## src/rtl/fetch_pkg.sv

```systemverilog
// Shared fetch-stage types: FSM states, default {pc, insn} entry layout and the PC increment.
package fetch_pkg;

    localparam int FETCH_AWIDTH = 32;
    localparam int FETCH_DWIDTH = 32;
    localparam int PC_STEP      = 4;

    typedef enum logic {
        RUN   = 1'b0,
        DRAIN = 1'b1
    } fetch_state_e;

    typedef struct packed {
        logic [FETCH_AWIDTH-1:0] pc;
        logic [FETCH_DWIDTH-1:0] insn;
    } fetch_entry_t;

endpackage

```

## src/rtl/fetch_fifo.sv

```systemverilog
// Synchronous FIFO with flush and occupancy count; the head entry is readable in the same cycle it is valid.
module fetch_fifo #(
    parameter int WIDTH = 64,
    parameter int DEPTH = 4
) (
    input  logic                   clk,
    input  logic                   rst,
    input  logic                   flush,
    input  logic                   push,
    input  logic [WIDTH-1:0]       push_data,
    input  logic                   pop,
    output logic [WIDTH-1:0]       head,
    output logic                   full,
    output logic                   empty,
    output logic [$clog2(DEPTH):0] count
);
    localparam int PW = $clog2(DEPTH);

    logic [WIDTH-1:0] mem [DEPTH];
    logic [PW-1:0]    wr_ptr_reg;
    logic [PW-1:0]    rd_ptr_reg;
    logic [PW:0]      count_reg;
    logic             do_push;
    logic             do_pop;

    assign do_pop  = pop && !empty;
    assign do_push = push && (!full || do_pop);

    // Storage is never reset; the pointers alone define which entries are live.
    always_ff @(posedge clk) begin
        if (do_push && !flush) begin
            mem[wr_ptr_reg] <= push_data;
        end
    end

    always_ff @(posedge clk) begin
        if (rst || flush) begin
            wr_ptr_reg <= '0;
            rd_ptr_reg <= '0;
            count_reg  <= '0;
        end else begin
            if (do_push) begin
                wr_ptr_reg <= wr_ptr_reg + 1'b1;
            end
            if (do_pop) begin
                rd_ptr_reg <= rd_ptr_reg + 1'b1;
            end
            count_reg <= count_reg + {{PW{1'b0}}, do_push} - {{PW{1'b0}}, do_pop};
        end
    end

    assign head  = mem[rd_ptr_reg];
    assign count = count_reg;
    assign empty = (count_reg == '0);
    assign full  = (count_reg == (PW+1)'(DEPTH));

endmodule

```

## src/rtl/fetch_unit.sv

```systemverilog
// Request/response instruction fetch with in-flight PC tracking, decode buffer and redirect flush/drain.
// Optional FETCH_MISALIGN_EN: a misaligned redirect target raises sticky misalign_o and halts fetch.
module fetch_unit
    import fetch_pkg::*;
#(
    parameter int                DWIDTH     = 32,
    parameter int                AWIDTH     = 32,
    parameter logic [AWIDTH-1:0] BASEADDR   = 32'h01000000,
    parameter int                IBUF_DEPTH = 4
) (
    input  logic              clk,
    input  logic              rst,
    input  logic              redirect_valid_i,
    input  logic [AWIDTH-1:0] redirect_pc_i,
    output logic              imem_req_valid_o,
    output logic [AWIDTH-1:0] imem_req_addr_o,
    input  logic              imem_req_ready_i,
    input  logic              imem_rsp_valid_i,
    input  logic [DWIDTH-1:0] imem_rsp_data_i,
`ifdef FETCH_MISALIGN_EN
    output logic              misalign_o,
`endif
    output logic              insn_valid_o,
    input  logic              insn_ready_i,
    output logic [AWIDTH-1:0] pc_o,
    output logic [DWIDTH-1:0] insn_o
);
    localparam int              CW      = $clog2(IBUF_DEPTH) + 1;
    localparam logic [CW-1:0]   DEPTH_C = CW'(IBUF_DEPTH);

    fetch_state_e             state_reg, state_next;
    logic [AWIDTH-1:0]        fetch_pc_reg;
    logic [AWIDTH-1:0]        last_pc_reg;
    logic [DWIDTH-1:0]        last_insn_reg;
    logic [CW-1:0]            stale_reg, stale_next;
    logic [CW-1:0]            occupancy, outstanding, outstanding_next;
    logic                     req_fire, drop, halt;
    logic                     ibuf_push, ibuf_pop, ibuf_full, ibuf_empty;
    logic                     shadow_full, shadow_empty;
    logic [AWIDTH-1:0]        shadow_head;
    logic [AWIDTH+DWIDTH-1:0] ibuf_head;
    logic                     unused_flags;

    // The shadow FIFO holds one PC per accepted request, so its count is the outstanding count.
    fetch_fifo #(.WIDTH(AWIDTH), .DEPTH(IBUF_DEPTH)) u_shadow (
        .clk(clk), .rst(rst), .flush(1'b0),
        .push(req_fire), .push_data(fetch_pc_reg),
        .pop(imem_rsp_valid_i), .head(shadow_head),
        .full(shadow_full), .empty(shadow_empty), .count(outstanding)
    );

    fetch_fifo #(.WIDTH(AWIDTH + DWIDTH), .DEPTH(IBUF_DEPTH)) u_ibuf (
        .clk(clk), .rst(rst), .flush(redirect_valid_i),
        .push(ibuf_push), .push_data({shadow_head, imem_rsp_data_i}),
        .pop(ibuf_pop), .head(ibuf_head),
        .full(ibuf_full), .empty(ibuf_empty), .count(occupancy)
    );

    assign unused_flags     = ^{ibuf_full, shadow_full, shadow_empty};
    assign req_fire         = imem_req_valid_o && imem_req_ready_i;
    assign drop             = redirect_valid_i || (stale_reg != '0);
    assign ibuf_push        = imem_rsp_valid_i && !drop;
    assign ibuf_pop         = insn_valid_o && insn_ready_i && !redirect_valid_i;
    assign outstanding_next = outstanding + {{(CW-1){1'b0}}, req_fire}
                                          - {{(CW-1){1'b0}}, imem_rsp_valid_i};

`ifdef FETCH_MISALIGN_EN
    logic misalign_reg;
    logic misalign_set;
    assign misalign_set = redirect_valid_i && (redirect_pc_i[1:0] != 2'b00);
    always_ff @(posedge clk) begin
        if (rst) begin
            misalign_reg <= 1'b0;
        end else if (misalign_set) begin
            misalign_reg <= 1'b1;
        end
    end
    assign halt       = misalign_reg || misalign_set;
    assign misalign_o = misalign_reg;
`else
    assign halt = 1'b0;
`endif

    // A redirect counts a request accepted this cycle as stale and drops this cycle's response.
    always_comb begin
        stale_next = stale_reg;
        if (redirect_valid_i) begin
            stale_next = outstanding_next;
        end else if (imem_rsp_valid_i && (stale_reg != '0)) begin
            stale_next = stale_reg - 1'b1;
        end
    end

    always_ff @(posedge clk) begin
        if (rst) begin
            state_reg <= RUN;
        end else begin
            state_reg <= state_next;
        end
    end

    always_comb begin
        state_next = state_reg;
        if (state_reg == RUN) begin
            if (redirect_valid_i && (stale_next != '0)) begin
                state_next = DRAIN;
            end
        end else if (stale_next == '0) begin
            state_next = RUN;
        end
        if (halt) begin
            state_next = DRAIN;
        end
    end

    always_comb begin
        imem_req_valid_o = (state_reg == RUN) && ((occupancy + outstanding) < DEPTH_C) && !rst;
        imem_req_addr_o  = fetch_pc_reg;
        insn_valid_o     = !ibuf_empty;
        pc_o             = ibuf_empty ? last_pc_reg   : ibuf_head[AWIDTH+DWIDTH-1:DWIDTH];
        insn_o           = ibuf_empty ? last_insn_reg : ibuf_head[DWIDTH-1:0];
    end

    always_ff @(posedge clk) begin
        if (rst) begin
            fetch_pc_reg  <= BASEADDR;
            stale_reg     <= '0;
            last_pc_reg   <= '0;
            last_insn_reg <= '0;
        end else begin
            if (redirect_valid_i) begin
                fetch_pc_reg <= redirect_pc_i;
            end else if (req_fire) begin
                fetch_pc_reg <= fetch_pc_reg + AWIDTH'(PC_STEP);
            end
            stale_reg <= stale_next;
            // Remember the displayed head so the outputs hold once the buffer drains.
            if (!ibuf_empty) begin
                last_pc_reg   <= ibuf_head[AWIDTH+DWIDTH-1:DWIDTH];
                last_insn_reg <= ibuf_head[DWIDTH-1:0];
            end
        end
    end

endmodule

```

## config.mk

```make
export PLATFORM = ihp-sg13g2
export DESIGN_NAME = fetch_unit
export DESIGN_NICKNAME = d
export VERILOG_FILES = /design/src/rtl/fetch_pkg.sv /design/src/rtl/fetch_fifo.sv /design/src/rtl/fetch_unit.sv
export SDC_FILE = /design/constraint.sdc
export NUM_CORES = 1
export LEC_CHECK = 0
export BUFFER_PORTS_ARGS = -buffer_cell sg13g2_buf_2
export CAP_MARGIN = 10
export CORE_MARGIN = 22
export CORE_UTILIZATION = 40
export CTS_CLUSTER_SIZE = 5
export DETAILED_ROUTE_END_ITERATION = 8
export PLACE_DENSITY = 0.63
export SLEW_MARGIN = 20
export SYNTH_ARGS = -nofsm -noshare
export SYNTH_HDL_FRONTEND = slang
export SYNTH_SLANG_ARGS = --single-unit
```

## constraint.sdc

```tcl
create_clock -name clk -period 1.4 [get_ports clk]
set_input_delay 0.07 -clock clk [delete_from_list [all_inputs] [get_ports clk]]
set_output_delay 0.07 -clock clk [all_outputs]
set_load 0.02 [all_outputs]
```

==> summary.md, run 1 <==
| Metric | Value |
|---|---|
| Row cnt | 85 |
| DP Cell Count | 2341 |
| Max reg flops | ~260 |
| R2R setup slack | -120 ps |
| IO Port Bufs | between 150 and 200 |
| Routed Antenna Nets | 0 |
| Placed inst area | ~48000 sq um |
| Synth-to-Final Area Change | 39.8% |
| Worst Max-Slew Pin Slew | ~260 ps |
| Seq cells post-synth | between 500 and 600 |
| Outcome | finished, violations left |
| Clock tree buffer depth | 3 |
| Worst hold stages | 3 |
| Slowest cell on crit path | dfrbpq_1 |
| Max-cap viol count | 0 |
| CP max stage delay | ~210 ps |
| Failing checks | fanout limit, setup timing |
| FF-to-FF Start | u_shadow.count[2] |
| Vias | between 10000 and 15000 |
| Initial antenna violation count | 0 |
| Largest net degree at the start of global routing | 17 |
| Vias in the first global route | 16085 |
| Die ar. | 136000 sq um |
| Max-fanout violation count | 1 |
| Required @ worst endpoint | roughly 1600 ps |
| Mean post-synth cell area | about 27 sq um |
| Drt initial violations | around 500 |
| Rel. slew slack | 0.897 |
| Synth Instances | between 1500 and 2000 |
| Fillers | roughly 5000 |
| Well Taps | 0 |
| Share of layout cells above drive strength 1 | 0.203 |
| Sequential area share after synthesis | 0.584 |
| GP Congestion | 0.542 |
| Hpwl dp | around 57 mm |
| Final-report hold violation count | 0 |
| Synthesis Warnings | 1 |
| Skew final | 14.6 ps |
| Final slew viol count | 0 |
| Largest regs | u_ibuf.mem (256), u_shadow.mem (128) |
| # clock sinks | 502 |
| Ant diodes | 0 |
| Final setup TNS | -5310 ps |
| Via density | about 5.4 |
| Die height | roughly 370 um |
| H-tree levels | 4 |
| LEAKAGE | ~3400 nW |
| Non-filler cells, final | approximately 2600 |
| Unrepaired setup endpoints after global routing | yes |
| Most frequent cell after synthesis | dfrbpq_1 |
| Final period util | 1.08 |
| Post-synthesis mux area share | 0.281 |
| P per Cell Area | 751 nW/um^2 |
| Metal2 WL | 42.3 mm |
| Root buf cell | buf_16 |
| Worst EP arrival | between 1500 and 2000 ps |
| First-pass GRT wire length | roughly 120 mm |
| Final Instance Area | 58800 sq um |
| Worst min-delay path startpoint | insn_ready_i |
| GRT Residual Overflow | 0 |
| Largest area contributor in the netlist | dfrbpq_1 |
| Simple-gate portion of the synthesized area | 0.0513 |
| Initial Util | 0.404 |
| Hold path endpoint | u_ibuf.count[0] |
| Routed wire length on Metal4 | 355 um |
| XOR/XNOR share of the synthesized area | 0.0145 |
| Commonest cells in the netlist | 502 x dfrbpq_1, 448 x mux2_1, 97 x mux4_1 |
| Critical Path Fanout Max | 6 |
| Die width | approximately 370 um |
| R2R depth | 10 |
| Final worst-path setup slack | -119 ps |
| Crit Reg-Reg Endpoint | imem_req_addr_o[15] |
| Detailed-route DRC error count | 0 |
| Mapped cell area | 42100 sq um |
| Worst-path cell chain | xor2_1 > nand3_1 > mux2_2 > buf_4 > buf_8 > buf_4 > nor4_2 > xor2_1 > nand2_1 > a21oi_1 |
| Largest Register | u_ibuf.mem |
| Clock-pin transition on the worst setup and hold timing paths | 20 ps |
| Fmax | around 0.66 GHz |
| CTS buffer count | ~120 |
| Total wire length | between 70 and 80 mm |
| Share of Yosys cell area claimed by the top area cell type | 0.584 |
| Hold WC Path Type | primary input to register |
| Avg WL per Cell | 29.5 um |
| IO Pins | about 170 |
| Yosys cell types | 36 |
| Pwr Total | 0.0442 W |
| Drt first pass iters | 5 |
| Setup Viol. Count Final | 133 |
| Largest cells by area after synthesis | dfrbpq_1 58%, mux2_1 19%, mux4_1 8.8% |
| Prevailing post-synth register cell | dfrbpq_1 |
| Critical Path End Type | register |
| Largest family of logic cells by synthesized area | multiplexers |
| Fin nets | ~2700 |
| CTS tree | built |
| Critical path type | register to register |
| Final Critical Period | ~1500 ps |
| Worst skew pair latency | around 350 ps |
| Maximum vdd ir drop | approximately 25000 uV |
| Compound-Gate Fraction of Synth Area | 0.0158 |
| Crit start category | register |
| Gr usage total | 0.0749 |
| Core area | between 100000 and 150000 sq um |
| Metal3 wire len | 35.5 mm |
[cells in the final DEF (no fill, tap or decap), types with 4 or more instances in the layout]
cell	n
tiehi	502
dfrbpq_1	489
mux2_1	431
buf_1	193
buf_16	177
buf_2	146
buf_8	115
mux4_1	97
and2_1	73
dlygate4sd3_1	65
nand2_1	49
a21oi_1	37
nor2_1	30
buf_4	29
nand3_1	22
xnor2_1	22
xor2_1	20
o21ai_1	20
inv_1	19
mux2_2	17
dfrbpq_2	13
nor3_2	12
nor4_2	10
nand4_1	9
nor3_1	7
nand2b_1	6
nand2_2	6
a21o_1	5
a21oi_2	5
nor2_2	4
[per-stage QoR]
stage / hold slack (ps) / setup slack (ps) / utilization
after detailed placement: 250 / -150 / 0.462
final: 68.0 / -119 / 0.565
after CTS: 49.0 / -71.5 / 0.551
after global placement: 248 / -88.0 / 0.462
after global routing: 61.5 / -161 / 0.565
after floorplan: 176 / -32.3 / -
[worst max path at each step]
stage | cells past startpoint | to | start
5_1_grt | 10 | imem_req_addr_o[15] | u_ibuf.count[2]
3_3_place_gp | 9 | u_ibuf.mem[2][52] | u_ibuf.count[2]
4_1_cts | 9 | u_shadow.mem[0][7] | u_ibuf.count[2]
2_1_floorplan | 12 | u_shadow.mem[0][28] | u_shadow.count[1]
3_5_place_dp | 8 | imem_req_addr_o[22] | u_ibuf.count[2]
6_report | 10 | imem_req_addr_o[15] | u_shadow.count[2]
[area by class of cell]
type	instances	area, sq um	share of cell area
clock buffer	141	5950	0.101
tie	502	3640	0.0619
inverter	21	118	0.00201
sequential	502	24600	0.419
multi-input combinational	899	15500	0.263
timing repair buffer	584	8990	0.153
[cell families after synthesis]
family / after synthesis
mux: 545
flops: 502
simple gates: 243
buf+inv: 178
compound gates: 69
xor+xnor: 42
other cells: 1
[worst max-delay path, delay by kind of cell, from the launching register on]
| family | cells | cell delay (ps) |
|---|---|---|
| compound gates | 1 | 80 |
| xor+xnor | 2 | 310 |
| flops | 1 | 210 |
| simple gates | 3 | 340 |
| buf+inv | 3 | 260 |
| mux | 1 | 180 |
[report_power, final]
part           internal [W]  switching [W]  total [W]
combinational       0.00213        0.00135    0.00348
sequential           0.0214       0.000506     0.0219
clock                0.0135        0.00529     0.0188
total                0.0370        0.00715     0.0442
[layer usage]
layer	global-route usage	vias up	share of wire
Metal1	-	7796	-
Metal2	0.179	6446	0.54
Metal3	0.126	94	0.45
Metal4	0	0	0.0045
Metal5	0	-	0
[what timing repair did]
| action | in CTS | in global routing |
|---|---|---|
| setup buffers | 55 | 53 |
| setup endpoints to repair | 382 | 455 |
| hold endpoints to repair | 160 | 0 |
| resized for setup | 161 | 122 |
| hold buffers | 65 | 0 |
| pin swaps | 14 | 33 |
No activity file was read; power rests on OpenSTA's default activity.
==> inputs of run 2 (changes only) <==
- CORE_UTILIZATION: 40 -> 50
- MAX_ROUTING_LAYER: not set -> Metal4
- PLACE_DENSITY: 0.63 -> 0.75
==> summary.md, run 2 (synthesis gave the netlist of run 1 again) <==
| Metric | Value |
|---|---|
| Most used cell, CP | buf_8 |
| LEAKAGE | 2160 nW (-36%) |
| Setup Viol. Count Final | 155 (+17%) |
| Hpwl dp | 56.5 mm (-0.39%) |
| Largest net degree at the start of global routing | 17 (unchanged) |
| Worst Max-Slew Pin Slew | 280 ps (+22.2 ps) |
| Total wire length | 84.6 mm (+8.3%) |
| Critical Path Fanout Max | 8 (+2) |
| Pwr Total | 0.0443 W (+0.28%) |
| CP max stage delay | 210 ps (about the same) |
| P per Cell Area | 751 nW/um^2 (about the same) |
| Most frequent cells in the layout | 502 x tiehi, 490 x dfrbpq_1, 429 x mux2_1 |
| Fin nets | 2672 (-0.96%) |
| Fillers | 3069 (-39%) |
| Critical path type | register to register |
| Worst-path cell chain | xnor2_1 > nand3_1 > mux2_2 > buf_8 > buf_8 > buf_16 > nor4_2 > xor2_1 > nand2_2 > a21oi_2 |
| Routed Antenna Nets | 0 (unchanged) |
| Max reg flops | 256 (unchanged) |
| IO Port Bufs | 167 (unchanged) |
| First-pass GRT wire length | 121 mm (+1.2%) |
| CTS tree | built |
| # clock sinks | 502 (unchanged) |
| Unrepaired setup endpoints after global routing | yes |
| Final setup TNS | -4650 ps (+662 ps) |
| Final Instance Area | 59000 sq um (+0.24%) |
| Outcome | finished, violations left |
| Drt first pass iters | 4 (-1) |
| Gr usage total | 0.127 (+0.0520) |
| Die width | 334 um (-9.3%) |
| Root buf cell | buf_16 |
| Final worst-path setup slack | -141 ps (-22.6 ps) |
| Initial Util | 0.505 (+0.101) |
| Clock tree buffer depth | 3 (unchanged) |
| Largest regs | u_ibuf.mem (256), u_shadow.mem (128) |
| H-tree levels | 4 (unchanged) |
| Synth-to-Final Area Change | 40.1% |
| Hold WC Path Type | primary input to register |
| GRT Residual Overflow | 0 (unchanged) |
| Failing checks | fanout limit, setup timing |
| Hold path endpoint | imem_req_addr_o[29] |
| Final-report hold violation count | 0 (unchanged) |
| Well Taps | 0 (unchanged) |
| Max-fanout violation count | 1 (unchanged) |
| Commonest non-fill, non-tap cell in the layout | tiehi |
| Skew final | 24.1 ps (+9.49 ps) |
| R2R depth | 10 (unchanged) |
| Via density | 5.80 (+7.2%) |
| DP Cell Count | 2333 (-0.34%) |
| Non-filler cells, final | 2623 (-0.98%) |
| R2R setup slack | -140 ps (-20 ps) |
| IO Pins | 168 (unchanged) |
| FF-to-FF Start | u_ibuf.count[2] |
| Initial antenna violation count | 0 (unchanged) |
| GP Congestion | 0.633 (+17%) |
| Metal3 wire len | 34.4 mm (-3.3%) |
| Vias | 15223 (+6.2%) |
| Fmax | 0.649 GHz (-1.5%) |
| Row cnt | 76 (-11%) |
| Crit start category | register |
| Worst hold stages | 4 (+1) |
| Required @ worst endpoint | 1610 ps (about the same) |
| Worst min-delay path startpoint | redirect_valid_i |
| Worst skew pair latency | 350 ps (about the same) |
| DP Worst Slack | -81.5 ps (+68.1 ps) |
| Critical Path End Type | register |
| Final Critical Period | 1540 ps (+22.6 ps) |
| CTS buffer count | 118 (unchanged) |
| Avg WL per Cell | 32.3 um (+9.3%) |
| Largest Register | u_ibuf.mem |
| Max-cap viol count | 0 (unchanged) |
| Vias in the first global route | 16248 (+1.0%) |
| Final slew viol count | 0 (unchanged) |
| Die ar. | 112000 sq um (-18%) |
| Die height | 334 um (-9.3%) |
| Ant diodes | 0 (unchanged) |
| Routed wire length on Metal4 | 2.30 mm (+550%) |
| Metal2 WL | 47.9 mm (+13%) |
| Detailed-route DRC error count | 0 (unchanged) |
| Final period util | 1.10 (+0.0161) |
| Slowest cell on crit path | dfrbpq_2 |
| Core area | 83300 sq um (-20%) |
| Crit Reg-Reg Endpoint | imem_req_addr_o[15] |
| Maximum vdd ir drop | 13900 uV (-44%) |
| Placed inst area | 48100 sq um (about the same) |
| Drt initial violations | 769 (+50%) |
| Rel. slew slack | 0.888 (-0.00885) |
| Share of layout cells above drive strength 1 | 0.206 (+0.00315) |
| Worst EP arrival | 1750 ps (+20 ps) |
| Clock-pin transition on the worst setup and hold timing paths | 20 ps (about the same) |
==> run 2: timing repair <==
| action | CTS | global route |
|---|---|---|
| endpoints found under the hold margin | 164 | 0 |
| endpoints found under the setup margin | 445 | 464 |
| setup buffers | 40 | 48 |
| gates cloned | 0 | 0 |
| hold buffers | 66 | 0 |
| resized for setup | 122 | 188 |
| pin swaps | 10 | 28 |
==> run 2: worst max-delay path: cells and delay by family (launching register included) <==
| kind | cells | cell delay [ps] |
|---|---|---|
| flops | 1 | 210 |
| xor+xnor | 2 | 310 |
| compound gates | 1 | 90 |
| mux | 1 | 180 |
| simple gates | 3 | 360 |
| buf+inv | 3 | 260 |
==> run 2: power breakdown <==
group	internal, W	switching, W	total (W)
registers	0.0214	0.000551	0.0220
logic	0.00210	0.00142	0.00352
clock network	0.0135	0.00534	0.0188
==> run 2: how the worst max path moves through the flow <==
stage / from / end / slack (ps) / cells past startpoint
4_1_cts: u_ibuf.count[0] / pc_o[10] / -90 / 6
3_5_place_dp: u_ibuf.count[2] / imem_req_addr_o[31] / -80 / 8
5_1_grt: u_ibuf.count[2] / imem_req_addr_o[15] / -210 / 10
3_3_place_gp: u_ibuf.count[2] / imem_req_addr_o[19] / -60 / 10
2_1_floorplan: u_shadow.count[1] / u_shadow.mem[0][28] / -30 / 12
6_report: u_ibuf.count[2] / imem_req_addr_o[15] / -140 / 10
==> run 2: through the flow <==
stage,hold WS [ps],utilization
after floorplan,176,-
after global placement,247,0.578
after detailed placement,239,0.578
after CTS,69.9,0.678
after global routing,99.7,0.708
final,129,0.708
==> run 2: area by class of cell <==
type,count,area [sq um],area share
timing repair buffer,558,9120,0.155
tie,502,3640,0.0618
inverter,21,122,0.00206
sequential,502,24600,0.417
clock buffer,141,5950,0.101
multi-input combinational,899,15500,0.263
==> run 2: routing by layer <==
layer / vias up / share of wire / global-route usage
Metal1: 7723 / - / -
Metal2: 7169 / 0.57 / 0.235
Metal3: 331 / 0.41 / 0.141
Metal4: 0 / 0.027 / 0.000649
Metal5: - / 0 / -
==> inputs of run 3 (changes only) <==
- PLACE_DENSITY: 0.75 -> 0.73
- clock period: 1.4 -> 1.9 ns (I/O delays scaled with it)
==> summary.md, run 3 (synthesis gave the netlist of run 1 again) <==
| Metric | Value |
|---|---|
| Hold slack | 85.0 ps (-43.6 ps) |
| H-tree levels | 4 (unchanged) |
| Skew final | 8.30 ps (-15.8 ps) |
| Most frequent cells in the layout | 502 x tiehi, 501 x dfrbpq_1, 448 x mux2_1 |
| Vias in the first global route | 15741 (-3.1%) |
| Worst skew pair latency | 340 ps (about the same) |
| Worst hold stages | 3 (-1) |
| Ant diodes | 0 (unchanged) |
| Sequential standard cell area | 24600 sq um (about the same) |
| Rel. slew slack | 0.837 (-0.0517) |
| GRT Residual Overflow | 0 (unchanged) |
| Detailed-route DRC error count | 0 (unchanged) |
| Critical Path End Type | register |
| Initial antenna violation count | 0 (unchanged) |
| Final-report hold violation count | 0 (unchanged) |
| Maximum vdd ir drop | 9850 uV (-29%) |
| Outcome | finished, violations left |
| Max reg flops | 256 (unchanged) |
| Hpwl dp | 55.6 mm (-1.6%) |
| Commonest non-fill, non-tap cell in the layout | tiehi |
| Via density | 5.66 (-2.5%) |
| Hold WC Path Type | primary input to register |
| Largest Register | u_ibuf.mem |
| Row cnt | 76 (unchanged) |
| R2R depth | 10 (unchanged) |
| Critical path type | register to register |
| IO Pins | 168 (unchanged) |
| Die width | 334 um (unchanged) |
| Worst Max-Slew Pin Slew | 409 ps (+130 ps) |
| CTS tree | built |
| Final setup TNS | 0 ps (+4650 ps) |
| Final slew viol count | 0 (unchanged) |
| Vias | 14019 (-7.9%) |
| Clock tree buffer depth | 3 (unchanged) |
| Final worst-path setup slack | 105 ps (+246 ps) |
| Root buf cell | buf_16 |
| Final period util | 0.945 (-0.156) |
| # clock sinks | 502 (unchanged) |
| Total wire length | 74.8 mm (-12%) |
| CTS buffer count | 118 (unchanged) |
| Hold path endpoint | u_ibuf.count[0] |
| Clock-pin transition on the worst setup and hold timing paths | 20 ps (about the same) |
| Worst min-delay path startpoint | insn_ready_i |
| First-pass GRT wire length | 115 mm (-4.5%) |
| Worst EP arrival | 2000 ps (+250 ps) |
| Die height | 334 um (unchanged) |
| Critical Path Fanout Max | 8 (unchanged) |
| Failing checks | fanout limit |
| Largest net degree at the start of global routing | 17 (unchanged) |
| Avg WL per Cell | 30.2 um (-6.4%) |
| Routed Antenna Nets | 0 (unchanged) |
| Largest regs | u_ibuf.mem (256), u_shadow.mem (128) |
| Core area | 83300 sq um (unchanged) |
| Fmax | 0.557 GHz (-14%) |
| Drt first pass iters | 5 (+1) |
| Initial Util | 0.505 (unchanged) |
| Well Taps | 0 (unchanged) |
| Footprint of the multi-input gates | 15300 sq um (-1.5%) |
| Drt initial violations | 532 (-31%) |
| Crit Reg-Reg Endpoint | imem_req_addr_o[16] |
| GP Congestion | 0.636 (+0.55%) |
| Fin nets | 2537 (-5.1%) |
| P per Cell Area | 596 nW/um^2 (-21%) |
| Max-cap viol count | 0 (unchanged) |
| Crit start category | register |
| Required @ worst endpoint | 2110 ps (+500 ps) |
| DP Worst Slack | 92.5 ps (+174 ps) |
| Synth-to-Final Area Change | 28.1% |
| Gr usage total | 0.121 (-0.00619) |
| Fillers | 3608 (+18%) |
| Share of layout cells above drive strength 1 | 0.153 (-0.0529) |
| IO Port Bufs | 167 (unchanged) |
| FF-to-FF Start | u_ibuf.count[1] |
| Die ar. | 112000 sq um (unchanged) |
| R2R setup slack | 100 ps (+250 ps) |
| Setup Viol. Count Final | 0 (-100%) |
| Max-fanout violation count | 1 (unchanged) |
| Final Critical Period | 1800 ps (+254 ps) |
| LEAKAGE | 2300 nW (+6.6%) |
[run 3: power breakdown]
part / internal [W] / switching, W
combinational: 0.00132 / 0.000931
sequential: 0.0158 / 0.000401
clock: 0.00985 / 0.00382
[run 3: what timing repair did]
action / 4_1_cts / 5_1_grt
resized for setup: 0 / 6
endpoints found under the hold margin: 160 / 0
setup buffers: 0 / 2
hold buffers: 67 / 0
endpoints found under the setup margin: 0 / 56
[run 3: per-stage QoR]
step | instances | power (W) | area, sq um | util
2_1_floorplan | 2081 | 0.0178 | 45700 | -
3_3_place_gp | 2278 | 0.0184 | 46900 | 0.563
3_5_place_dp | 2278 | 0.0184 | 46900 | 0.563
4_1_cts | 2475 | 0.0322 | 53800 | 0.646
5_1_grt | 2477 | 0.0329 | 53900 | 0.647
6_report | 2477 | 0.0321 | 53900 | 0.647
[run 3: critical path, stage by stage (launching register included)]
cell	delay (ps)
dfrbpq_1	250
inv_1	80
a21o_1	160
mux2_1	210
buf_1	150
buf_1	160
buf_1	130
nor4_1	220
xor2_1	160
nand2_1	70
a21oi_1	80
[run 3: worst max-delay path by stage]
| stage | from | depth (start not counted) | slack [ps] | endpoint |
|---|---|---|---|---|
| finish | u_ibuf.count[1] | 10 | 100 | imem_req_addr_o[16] |
| global route | u_ibuf.count[0] | 10 | -9 | imem_req_addr_o[14] |
| global placement | u_ibuf.count[2] | 10 | 140 | imem_req_addr_o[15] |
| CTS | register | 5 | 30 | insn_o[11] |
| floorplan | imem_req_addr_o[5] | 10 | 430 | imem_req_addr_o[23] |
| detailed placement | u_ibuf.count[2] | 10 | 90 | imem_req_addr_o[16] |
[run 3: area by class of cell]
cell class,count,area share
inverter,21,0.00216
sequential,502,0.456
tie,502,0.0676
timing repair buffer,423,0.0813
clock buffer,130,0.109
multi-input combinational,899,0.284
[run 3: routing by layer]
layer,routed length (um),part of all wire,up-vias,track usage
Metal5,0,0,-,-
Metal4,790,0.011,0,0.000420
Metal3,32200,0.43,154,0.137
Metal2,41800,0.56,6401,0.220
Metal1,-,-,7464,-
